**config.mk**
```make
export PLATFORM = asap7
export DESIGN_NAME = uart_rx
export DESIGN_NICKNAME = d
export VERILOG_FILES = /design/src/rtl/uart_pkg.sv /design/src/rtl/uart_sync2.sv /design/src/rtl/uart_rx.sv
export SDC_FILE = /design/constraint.sdc
export NUM_CORES = 1
export LEC_CHECK = 0
export ABC_AREA = 1
export BUFFER_PORTS_ARGS = -buffer_cell BUFx2_ASAP7_75t_R
export CORE_MARGIN = 2
export CORE_UTILIZATION = 50
export CORNER = BC
export DETAILED_ROUTE_END_ITERATION = 12
export GPL_TIMING_DRIVEN = 0
export PLACE_DENSITY = 0.71
export SYNTH_ARGS = -nofsm -noshare
export SYNTH_HDL_FRONTEND = slang
export SYNTH_SLANG_ARGS = --single-unit
```
**constraint.sdc**
```tcl
# times in ps, capacitances in fF
create_clock -name clk -period 187 [get_ports clk]
set_input_delay 28.05 -clock clk [delete_from_list [all_inputs] [get_ports clk]]
set_output_delay 28.05 -clock clk [all_outputs]
set_load 10 [all_outputs]
```
**src/rtl/uart_pkg.sv**
```systemverilog
// Shared UART definitions: data width and receiver state encoding.
// Imported by the receiver and the transmitter so both agree on frame width.
package uart_pkg;

  localparam int unsigned UART_DATA_W = 8;

  typedef enum logic [1:0] {
    S_IDLE,
    S_START,
    S_DATA,
    S_STOP
  } rx_state_t;

endpackage : uart_pkg

```
**src/rtl/uart_sync2.sv**
```systemverilog
// Two-flop synchronizer for a single asynchronous input.
// The reset value is a parameter so idle-high and idle-low inputs can both reuse it.
module uart_sync2 #(
  parameter logic RESET_VAL = 1'b1
) (
  input  logic clk,
  input  logic rstn,
  input  logic d,
  output logic q
);

  logic meta_q;
  logic sync_q;

  // NOTE: sequential state is written with non-blocking assignments so every
  // flop samples the pre-edge value of its source, independent of statement order.
  always_ff @(posedge clk or negedge rstn) begin
    if (!rstn) begin
      meta_q <= RESET_VAL;
      sync_q <= RESET_VAL;
    end else begin
      meta_q <= d;
      sync_q <= meta_q;
    end
  end

  assign q = sync_q;

endmodule : uart_sync2

```
**src/rtl/uart_rx.sv**
```systemverilog
// 8N1 UART receiver: start-edge detection, mid-bit sampling, stop-bit check,
// and a one-entry valid/ready holding register towards core logic.
module uart_rx
  import uart_pkg::*;
#(
  parameter int unsigned CLK_PER_HALF_BIT = 868
) (
  input  logic                   clk,
  input  logic                   rstn,
  input  logic                   UART_RX,
  output logic [UART_DATA_W-1:0] rdata,
  output logic                   rdata_valid,
  input  logic                   rdata_ready,
  output logic                   ferr,
  output logic                   overrun
);

  localparam logic [31:0] E_HALF = 32'(CLK_PER_HALF_BIT - 1);
  localparam logic [31:0] E_BIT  = 32'(2 * CLK_PER_HALF_BIT - 1);

  logic rx_s;

  rx_state_t              state_q, state_d;
  logic [31:0]            ctr_q, ctr_d;
  logic [2:0]             idx_q, idx_d;
  logic [UART_DATA_W-1:0] shreg_q, shreg_d;
  logic [UART_DATA_W-1:0] rdata_q, rdata_d;
  logic                   valid_q, valid_d;
  logic                   ferr_q, ferr_d;
  logic                   overrun_q, overrun_d;
  logic                   stop_hit;

  uart_sync2 #(.RESET_VAL(1'b1)) u_sync (
    .clk  (clk),
    .rstn (rstn),
    .d    (UART_RX),
    .q    (rx_s)
  );

  always_ff @(posedge clk or negedge rstn) begin
    if (!rstn) begin
      state_q   <= S_IDLE;
      ctr_q     <= '0;
      idx_q     <= '0;
      shreg_q   <= '0;
      rdata_q   <= '0;
      valid_q   <= 1'b0;
      ferr_q    <= 1'b0;
      overrun_q <= 1'b0;
    end else begin
      state_q   <= state_d;
      ctr_q     <= ctr_d;
      idx_q     <= idx_d;
      shreg_q   <= shreg_d;
      rdata_q   <= rdata_d;
      valid_q   <= valid_d;
      ferr_q    <= ferr_d;
      overrun_q <= overrun_d;
    end
  end

  // Next state, bit timing and shift register.
  always_comb begin
    // NOTE: every signal assigned here gets a default first, so no path
    // leaves it unassigned and no latch is inferred.
    state_d  = state_q;
    ctr_d    = ctr_q;
    idx_d    = idx_q;
    shreg_d  = shreg_q;
    stop_hit = 1'b0;
    unique case (state_q)
      S_IDLE: begin
        ctr_d = '0;
        if (!rx_s) state_d = S_START;
      end
      S_START: begin
        if (ctr_q == E_HALF) begin
          ctr_d   = '0;
          idx_d   = '0;
          // Line back high at start-bit centre means a glitch, not a frame.
          state_d = rx_s ? S_IDLE : S_DATA;
        end else begin
          ctr_d = ctr_q + 32'd1;
        end
      end
      S_DATA: begin
        if (ctr_q == E_BIT) begin
          ctr_d   = '0;
          shreg_d = {rx_s, shreg_q[UART_DATA_W-1:1]};
          idx_d   = idx_q + 3'd1;
          if (idx_q == 3'd7) state_d = S_STOP;
        end else begin
          ctr_d = ctr_q + 32'd1;
        end
      end
      S_STOP: begin
        // Leaving at the stop-bit centre tolerates a short stop bit from the sender.
        if (ctr_q == E_BIT) begin
          ctr_d    = '0;
          stop_hit = 1'b1;
          state_d  = S_IDLE;
        end else begin
          ctr_d = ctr_q + 32'd1;
        end
      end
      default: state_d = S_IDLE;
    endcase
  end

  // Holding register and status pulses.
  always_comb begin
    rdata_d   = rdata_q;
    valid_d   = valid_q;
    ferr_d    = stop_hit & ~rx_s;
    overrun_d = 1'b0;
    if (valid_q && rdata_ready) valid_d = 1'b0;
    if (stop_hit && rx_s) begin
      if (!valid_q || rdata_ready) begin
        rdata_d = shreg_q;
        valid_d = 1'b1;
      end else begin
        overrun_d = 1'b1;
      end
    end
  end

  assign rdata       = rdata_q;
  assign rdata_valid = valid_q;
  assign ferr        = ferr_q;
  assign overrun     = overrun_q;

endmodule : uart_rx
```
==> out/metrics.cfg, run 1 <==
[run_status]
outcome = finished with violations
violations = negative setup slack

[place]
place.gp.congestion = 0.523
numPortBuffers = 14
dp.cells = 531
dp_hpwl_um = 643

[worst_setup_path]
cp.arrival_ps = 240
worst-path-buf-inv = 1
r2r_slack_ps = -23
crit_family = simple AND/OR/NAND/NOR gates
crit_required_ps = 218
r2r-end = rdata[6]
crit_chain = NOR2x2 -> NAND3x1 -> NOR2x1 -> NAND2x2 -> NOR2x2 -> NAND3x2 -> BUFx6f -> NOR3x1 -> NOR2x1
rr_worst_depth = 9
r2r_start = ctr_q[1]
path_max_fanout = 5
max_stage_delay_ps = 51
slowest_stage = DFFASRHQNx1
worst_setup_path_end_kind = register
critical_path_class = reg -> reg
start_kind = register
cp.depth = 9

[sta]
rsz0062_at_grt = yes
timing.hold.ws_ps = 4.03
postLayoutSetupSlackWorst_ps = -22.6
slew_headroom = 0.388
setup_violations = 55
fin_crit_ps = 210
hold_viol = 0
slew_viol_final = 0
period_share = 1.12
clock.fmax_mhz = 4770
tightest_slew_ps = 196
fin_skew_ps = 3.82

[floorplanning]
die_w_um = 14.5
die_area_um2 = 209
io_pins = 15
rows = 38
core_um2 = 106
initial_core_util = 0.514
die_h_um = 14.5

[final_layout]
multiInputGateArea_um2 = 30.2
seq_area_um2 = 22.0
nFillCells = 560
fin_cells = 593
final_layout_size_suffix_gt1_frac = 0.348
area_growth_pct = 25.4
diodes = 0
utilization = 0.644
layout.nets = 516

[power_and_ir_drop]
peakVddDrop_uv = 4400
total_power_w = 0.000676
power_leakage_nw = 42.1
p_per_area_nw_per_um2 = 9860

[synthesis]
avgSynthCellArea_um2 = 0.142
synthTopCellsByArea = DFFASRHQNx1, NOR2x1, NAND2x1
yosys.area.top_type = DFFASRHQNx1
synth_top_area_share = 0.402
syn-cell-area_um2 = 54.7
synthCells = 384
ys_seq_elements = 58
yosysWarnings = 1
seq_area_frac_synth = 0.402
synth_cell_type_count = 30

[clocking]
path_clk_slew_ps = 22
clock-sinks = 58
htreeDepth = 3
clock_latency_ps = 45
cts_tree = done
clk_path_buf_depth = 2
cts-buffers-inserted = 9
root_buffer = BUFx2

[detailed_routing]
drcViolationCount = 0
firstDrtPassIters = 2
viasPerCell = 5.76
dr_total_vias = 3416
first_iter_violations = 42
wl_per_cell_um = 1.55
wirelength_um = 920
ant_nets = 0

[global_route]
grt_max_degree = 59
grt_overflow = 0
grt_pass1_wl_um = 1560
track_usage = 0.0554
grt_pass1_vias = 3359

[worst_hold_path]
min_to = u_sync.meta_q
hold_path_startpoint = UART_RX
hold_class = in -> reg
worstHoldPathCells = 3

[run]
maxCapViolations = 0

power by group:
part / internal (W) / switching (W) / total, W / leakage (nW)
Combinational: 0.00000218 / 0.0000220 / 0.0000242 / 34.8
Sequential: 0.000262 / 0.000000880 / 0.000263 / 5.89
Clock: 0.000220 / 0.000169 / 0.000389 / 1.39
Yosys cell counts (all sizes together):
master	number
NAND2	57
OR4	4
XOR2	3
INV	55
OR2	2
AND4	1
BUF	12
DFFASRHQN	58
NOR3	11
AOI21	17
OR3	2
OA21	4
AO21	11
XNOR2	4
AND3	30
AND2	23
NOR2	65
OAI21	10
AO31	1
TIEHI	1
NAND3	13
flip-flops by register name, summed over array words and instances (netlist names):
signal,flops
ctr_q,32
rdata,8
shreg_q,8
idx_q,3
state_q,2
ferr,1
overrun,1
rdata_valid,1
u_sync.meta_q,1
u_sync.q,1
worst min-delay path, cell delays in order:
cell	delay [ps]
BUFx2	10
BUFx2	12
BUFx2	12
logic make-up (layout without fill, tap and decap cells):
| kind of cell | count (synthesis) | after routing | synth area share |
|---|---|---|---|
| flip-flops | 58 | 58 | 0.402 |
| buffers and inverters | 67 | 143 | 0.0736 |
| other | 1 | 58 | 0.000800 |
| AO/OA/AOI/OAI | 43 | 43 | 0.0870 |
| AND/OR/NAND/NOR | 208 | 208 | 0.416 |
| XOR/XNOR | 7 | 7 | 0.0205 |
stage by stage:
step	setup slack (ps)	cell area, um^2	setup TNS [ps]
finish	-22.6	68.5	-972
global route	-29.3	68.5	-1334
CTS	-21.8	67.7	-933
detailed placement	-42.6	61.0	-1690
global placement	-40.2	61.0	-1598
floorplan	-23.1	57.8	-765
metal layers:
metal	routed length, um	vias up	part of all wire	GRT usage
M1	-	1385	-	-
M2	360	1894	0.39	0.121
M3	490	120	0.53	0.119
M4	48	17	0.052	0.0110
M5	20	0	0.022	0.0172
M6	0	0	0	0
M7	0	-	0	0
final cells by class:
| class | instances | area share |
|---|---|---|
| Multi-Input combinational cell | 258 | 0.441 |
| Sequential cell | 58 | 0.321 |
| Timing Repair Buffer | 60 | 0.0813 |
| Inverter | 55 | 0.0379 |
| Tie cell | 58 | 0.0370 |
| Tap cell | 76 | 0.0323 |
| Clock buffer | 16 | 0.0262 |
| Buffer | 12 | 0.0236 |
cells in the final DEF, fill, tap and decap left out, types with 6 or more instances in the layout:
cell / count
DFFASRHQNx1: 58
TIEHIx1: 58
NOR2x1: 55
INVx1: 48
NAND2x1: 47
BUFx3: 33
BUFx2: 28
AND2x2: 19
BUFx6f: 17
AOI21x1: 17
AND3x1: 15
AND3x4: 11
AO21x1: 11
NOR2x2: 10
NAND2x2: 10
OAI21x1: 10
NAND3x2: 8
NOR3x1: 7
INVx2: 6
how the worst max path moves through the flow:
stage / startpoint / endpoint
floorplan: ctr_q[0] / ctr_q[25]
global placement: ctr_q[12] / ctr_q[8]
detailed placement: ctr_q[12] / ctr_q[11]
CTS: ctr_q[1] / ctr_q[24]
global route: ctr_q[1] / rdata[6]
finish: ctr_q[1] / rdata[6]
what timing repair did:
item,in CTS,in global routing
setup endpoints to repair,54,55
setup buffers,35,7
resized for setup,22,2
cloned,2,0
pin swaps,30,2
hold buffers,2,0
hold endpoints to repair,1,0
Power figures use the tool's default switching activity.
==> run 2, diff against run 1 <==
--- a/config.mk
+++ b/config.mk
@@ -8,11 +8,11 @@
 export ABC_AREA = 1
 export BUFFER_PORTS_ARGS = -buffer_cell BUFx2_ASAP7_75t_R
 export CORE_MARGIN = 2
-export CORE_UTILIZATION = 50
+export CORE_UTILIZATION = 56
 export CORNER = BC
 export DETAILED_ROUTE_END_ITERATION = 12
 export GPL_TIMING_DRIVEN = 0
-export PLACE_DENSITY = 0.71
+export PLACE_DENSITY = 0.78
 export SYNTH_ARGS = -nofsm -noshare
 export SYNTH_HDL_FRONTEND = slang
 export SYNTH_SLANG_ARGS = --single-unit
==> run 2 against run 1 <==
The run still ends with negative setup slack unresolved. Worst setup slack lost 2.6 ps. Maximum frequency shrank 1.2%. Wire length shrank 2.7%. Die area shrank 7.8%. Critical endpoint unchanged. Largest cell class unchanged. Highest routed layer unchanged.
==> out/metrics.cfg, run 2 (synthesis results as in run 1) <==
[global_route]
grt_pass1_vias = 3231  ; -3.8%
grt_overflow = 0  ; unchanged
track_usage = 0.0590  ; +0.00365
grt_max_degree = 59  ; unchanged
grt_pass1_wl_um = 1510  ; -3.3%

[sta]
tightest_slew_ps = 194  ; -1.47 ps
clock.fmax_mhz = 4710  ; -1.2%
postLayoutSetupSlackWorst_ps = -25.2  ; -2.55 ps
fin_skew_ps = 4.63  ; +0.814 ps
fin_crit_ps = 212  ; +2.55 ps
setup_violations = 55  ; unchanged
slew_headroom = 0.393  ; +0.00461
rsz0062_at_grt = yes
period_share = 1.13  ; +0.0137
timing.hold.ws_ps = 13.2  ; +9.16 ps
slew_viol_final = 0  ; unchanged
hold_viol = 0  ; unchanged

[worst_hold_path]
hold_path_startpoint = UART_RX
worstHoldPathCells = 4  ; +1
min_to = u_sync.meta_q
hold_class = in -> reg

[run_status]
violations = negative setup slack
outcome = finished with violations

[power_and_ir_drop]
combPwrFrac = 0.042  ; +0.006
peakVddDrop_uv = 3200  ; -27%
power_switching_share = 0.395  ; +0.111
p_seq_frac = 0.447  ; +0.058
p_per_area_nw_per_um2 = 8670  ; -12%
p_int_w = 0.000356  ; -27%
p_clk_frac = 0.511  ; -0.064
power_leakage_nw = 41.3  ; -1.9%
netSwitchingPower_w = 0.000232  ; +21%

[final_layout]
mostFrequentLayoutCells = DFFASRHQNx1, TIEHIx1, NOR2x1
diodes = 0  ; unchanged
largest_reg_flops = 32  ; unchanged
final_layout_size_suffix_gt1_frac = 0.347  ; -0.00126
max_flop_register = ctr_q
layout.nets = 515  ; -0.19%
utilization = 0.734  ; +0.0894
area_growth_pct = 24.0
fin_cells = 586  ; -1.2%

[worst_setup_path]
path_max_fanout = 5  ; unchanged
r2r_start = ctr_q[0]
rr_worst_depth = 9  ; unchanged
worst_setup_path_end_kind = register
start_kind = register
cp.arrival_ps = 245  ; +5 ps
r2r_slack_ps = -25  ; -3 ps
crit_required_ps = 220  ; +2 ps
r2r-end = rdata[6]
critical_path_class = reg -> reg
crit_start = ctr_q[0]

[floorplanning]
core_um2 = 92.4  ; -13%
die_h_um = 13.9  ; -4.0%
die_area_um2 = 193  ; -7.8%
io_pins = 15  ; unchanged
die_w_um = 13.9  ; -4.0%
initial_core_util = 0.592  ; +0.0780
rows = 35  ; -7.9%

[detailed_routing]
dr_total_vias = 3443  ; +0.79%
drcViolationCount = 0  ; unchanged
ant_nets = 0  ; unchanged
wirelength_um = 895  ; -2.7%
firstDrtPassIters = 2  ; unchanged
viasPerCell = 5.88  ; +2.0%
first_iter_violations = 51  ; +21%
wl_per_cell_um = 1.53  ; -1.6%

[clocking]
root_buffer = BUFx2
clock_latency_ps = 48  ; +2 ps
cts_tree = done
path_clk_slew_ps = 28  ; +6 ps
clk_path_buf_depth = 2  ; unchanged
cts-buffers-inserted = 9  ; unchanged
clock-sinks = 58  ; unchanged
htreeDepth = 3  ; unchanged

[run]
maxCapViolations = 0  ; unchanged

[place]
numPortBuffers = 14  ; unchanged
dp.cells = 525  ; -1.1%
place.gp.congestion = 0.540  ; +3.1%
dp_hpwl_um = 598  ; -6.9%
dp_slack_ps = -41.3  ; +1.37 ps

## run 2: layout make-up
type	count	area (um^2)
multi-input combinational	258	30.4
fill	453	24.6
sequential	58	22.0
timing repair buffer	59	5.35
inverter	55	2.58
tie	58	2.54
tap	70	2.04
buffer	12	1.62
clock buffer	9	0.656
clock inverter	7	0.642
## run 2: how the worst max path moves through the flow
stage	cells past startpoint	slack, ps	end
global route	9	-32	ctr_q[29]
global placement	8	-40	ctr_q[21]
finish	9	-25	rdata[6]
CTS	8	-21	ctr_q[31]
floorplan	8	-23	ctr_q[25]
detailed placement	8	-41	ctr_q[8]
## run 2: what timing repair did
action	4_1_cts	5_1_grt
gates resized for setup	18	4
cloned	2	0
hold buffers	2	1
setup endpoints to repair	54	55
setup buffers	32	8
endpoints found under the hold margin	1	1
pin swaps	20	7
## run 2: power groups by stage
stage	combinational [W]	clock, W	sequential, W
3_3_place_gp	0.0000227	0	0.000272
6_report	0.0000246	0.000300	0.000263
3_5_place_dp	0.0000228	0	0.000272
4_1_cts	0.0000237	0.000303	0.000263
2_1_floorplan	0.0000121	0	0.000272
5_1_grt	0.0000268	0.000321	0.000263
## run 2: metrics by stage
step | setup TNS [ps] | instance area (um^2) | power, W
2_1_floorplan | -765 | 57.8 | 0.000284
3_3_place_gp | -1548 | 60.8 | 0.000295
3_5_place_dp | -1639 | 60.8 | 0.000295
4_1_cts | -924 | 66.5 | 0.000590
5_1_grt | -1447 | 67.8 | 0.000611
6_report | -1046 | 67.8 | 0.000588
## run 2: layer usage
layer | track usage | vias up | routed length, um
M2 | 0.132 | 1929 | 348
M5 | 0.0154 | 0 | 16
M1 | - | 1380 | -
M4 | 0.0165 | 23 | 51
M7 | 0 | - | 0
M3 | 0.123 | 111 | 479
M6 | 0 | 0 | 0
## run 2: worst max-delay path: stages (launching register included)
cell,delay [ps]
DFFASRHQNx1,53
NOR2x2,18
NAND3x1,20
NOR2x1,16
NAND2x2,12
NOR2x2,14
NAND3x2,19
BUFx6f,20
NOR3x1,12
NOR2x1,11
==> run 3, diff against run 2 <==
--- a/config.mk
+++ b/config.mk
@@ -13,6 +13,8 @@
 export DETAILED_ROUTE_END_ITERATION = 12
 export GPL_TIMING_DRIVEN = 0
 export PLACE_DENSITY = 0.78
+export SETUP_SLACK_MARGIN = 50.0
+export SLEW_MARGIN = 20
 export SYNTH_ARGS = -nofsm -noshare
 export SYNTH_HDL_FRONTEND = slang
 export SYNTH_SLANG_ARGS = --single-unit
==> constraint.sdc (replaced) <==
# times in ps, capacitances in fF
create_clock -name clk -period 187 [get_ports clk]
set_input_delay 18.7 -clock clk [delete_from_list [all_inputs] [get_ports clk]]
set_output_delay 18.7 -clock clk [all_outputs]
set_load 10 [all_outputs]
==> run 3 against run 2 <==
Global-route usage grew 0.75 points. Cell area up 7.3%. Hold slack worse by 6.7 ps. Maximum frequency is 0.39% lower. Critical endpoint is now ctr_q[17]. The flow still finishes with violations (negative setup slack).
==> out/metrics.cfg, run 3 (synthesis results as in run 1) <==
[run_status]
outcome = finished with violations
violations = negative setup slack

[final_layout]
diodes = 0  ; unchanged
mostFrequentLayoutCells = BUFx3, DFFASRHQNx1, TIEHIx1
fin_cells = 618  ; +5.5%
final_layout_size_suffix_gt1_frac = 0.418  ; +0.0710
largest_reg_flops = 32  ; unchanged
area_growth_pct = 33.0
nFillCells = 410  ; -9.5%
fin_area_um2 = 72.7  ; +7.3%
layout.nets = 547  ; +6.2%
max_flop_register = ctr_q
final_common_cell = BUFx3

[floorplanning]
io_pins = 15  ; unchanged
initial_core_util = 0.592  ; unchanged
rows = 35  ; unchanged
die_h_um = 13.9  ; unchanged
core_um2 = 92.4  ; unchanged
die_area_um2 = 193  ; unchanged
die_w_um = 13.9  ; unchanged

[detailed_routing]
dr_total_vias = 3688  ; +7.1%
wl_m2_um = 363  ; +4.3%
first_iter_violations = 51  ; unchanged
ant_nets = 0  ; unchanged
wl_per_cell_um = 1.65  ; +8.3%
m4_length_um = 68  ; +33%
drcViolationCount = 0  ; unchanged
m3_length_um = 575  ; +20%
wirelength_um = 1020  ; +14%
viasPerCell = 5.97  ; +1.6%
firstDrtPassIters = 4  ; +2

[power_and_ir_drop]
power_switching_share = 0.330  ; -0.0650
p_per_area_nw_per_um2 = 8790  ; +1.4%
netSwitchingPower_w = 0.000211  ; -9.2%
power_leakage_nw = 48.8  ; +18%
combPwrFrac = 0.039  ; -0.003
peakVddDrop_uv = 4090  ; +28%
total_power_w = 0.000639  ; +8.7%
p_int_w = 0.000428  ; +20%
p_seq_frac = 0.411  ; -0.036
p_clk_frac = 0.550  ; +0.039

[sta]
slew_headroom = 0.375  ; -0.0185
postLayoutSetupSlackWorst_ps = -26.0  ; -0.829 ps
clock.fmax_mhz = 4690  ; -0.39%
fin_skew_ps = 4.46  ; -0.175 ps
tightest_slew_ps = 200  ; +5.92 ps
period_share = 1.14  ; +0.00444
slew_viol_final = 0  ; unchanged
setup_violations = 55  ; unchanged
fin_crit_ps = 213  ; +0.829 ps
rsz0062_at_grt = yes
hold_viol = 0  ; unchanged

[clocking]
root_buffer = BUFx2
clock_latency_ps = 46  ; about the same
path_clk_slew_ps = 25  ; -3 ps
cts-buffers-inserted = 9  ; unchanged
clk_path_buf_depth = 2  ; unchanged
htreeDepth = 3  ; unchanged
cts_tree = done
clock-sinks = 58  ; unchanged

[place]
place_area_um2 = 60.9  ; about the same
place.gp.congestion = 0.544  ; +0.85%
numPortBuffers = 14  ; unchanged
dp_hpwl_um = 625  ; +4.5%
dp.cells = 525  ; unchanged

[global_route]
grt_pass1_wl_um = 1700  ; +13%
grt_pass1_vias = 3554  ; +10%
track_usage = 0.0666  ; +0.00752
grt_max_degree = 59  ; unchanged
grt_overflow = 0  ; unchanged

[worst_setup_path]
start_kind = register
critical_path_class = reg -> reg
cp.arrival_ps = 246  ; about the same
crit_required_ps = 220  ; about the same
path_max_fanout = 8  ; +3
worst_setup_path_end_kind = register

[run]
maxCapViolations = 0  ; unchanged

[worst_hold_path]
hold_class = in -> reg

-- run 3: changes by cell type in the layout (fill, tap and decap cells not counted), moves of 3 or more --
| cell | delta |
|---|---|
| INVx5 | -3 |
| BUFx3 | +28 |
| BUFx2 | -10 |
| NAND2x2 | +4 |
| INVx1 | -11 |
| INVx2 | +11 |
| NAND2x1 | -4 |
| BUFx6f | +17 |
-- run 3: final cells by class --
cell class	instances	area (um^2)	share of cell area
Multi-Input combinational cell	258	31.0	0.426
Sequential cell	58	22.0	0.303
Timing Repair Buffer	91	9.21	0.127
Inverter	55	2.74	0.0377
Tie cell	58	2.54	0.0349
Tap cell	70	2.04	0.0281
Buffer	12	1.65	0.0227
Clock buffer	13	1.31	0.0181
Clock inverter	3	0.248	0.00341
-- run 3: power groups by stage --
stage | Sequential, W | Clock (W) | Combinational, W
final | 0.000263 | 0.000351 | 0.0000249
after global routing | 0.000263 | 0.000368 | 0.0000270
after CTS | 0.000263 | 0.000350 | 0.0000243
after floorplan | 0.000272 | 0 | 0.0000121
after detailed placement | 0.000272 | 0 | 0.0000229
after global placement | 0.000272 | 0 | 0.0000228
-- run 3: path summary, 6_finish.rpt --
kind / endpoint / depth (start not counted) / slack (ps) / from
worst max-delay path: ctr_q[17] / 9 / -26 / ctr_q[10]
worst min-delay path: u_sync.meta_q / 4 / 6 / UART_RX
worst max register to register: ctr_q[17] / 9 / -26 / ctr_q[10]
worst min register to register: u_sync.q / 1 / 29 / u_sync.meta_q
max in group asynchronous: u_sync.q / 1 / 107 / rstn
min in group asynchronous: ctr_q[10] / 1 / 9 / rstn
-- run 3: layer usage --
layer | share of wire | track usage | up-vias
M1 | - | - | 1444
M2 | 0.36 | 0.142 | 2059
M4 | 0.067 | 0.0175 | 20
M7 | 0 | 0 | -
M6 | 0 | 0 | 0
M5 | 0.015 | 0.0133 | 0
M3 | 0.56 | 0.148 | 165
-- run 3: through the flow --
step / worst slack, ps / util / hold slack [ps] / setup TNS [ps]
final: -26.0 / 0.787 / 6.49 / -1076
after global routing: -31.9 / 0.787 / 4.65 / -1416
after CTS: -22.9 / 0.766 / 5.16 / -897
after detailed placement: -44.5 / 0.659 / 19.9 / -1749
after global placement: -41.1 / 0.659 / 19.9 / -1585
after floorplan: -23.1 / - / -7.09 / -760
-- run 3: worst max-delay path, stage by stage, from the launching register on --
cell         delay, ps
DFFASRHQNx1         46
BUFx6f              17
NOR2x2              10
NAND2x1             12
NOR2x1              15
NAND3x2             17
OAI21x1             13
NAND2x2             24
BUFx6f              20
AND3x2              20
-- run 3: repair_timing --
item	in CTS	in global routing
endpoints found under the hold margin	1	0
hold buffers	3	0
pin swaps	32	20
setup endpoints to repair	67	67
resized for setup	73	11
cloned	3	0
setup buffers	55	16
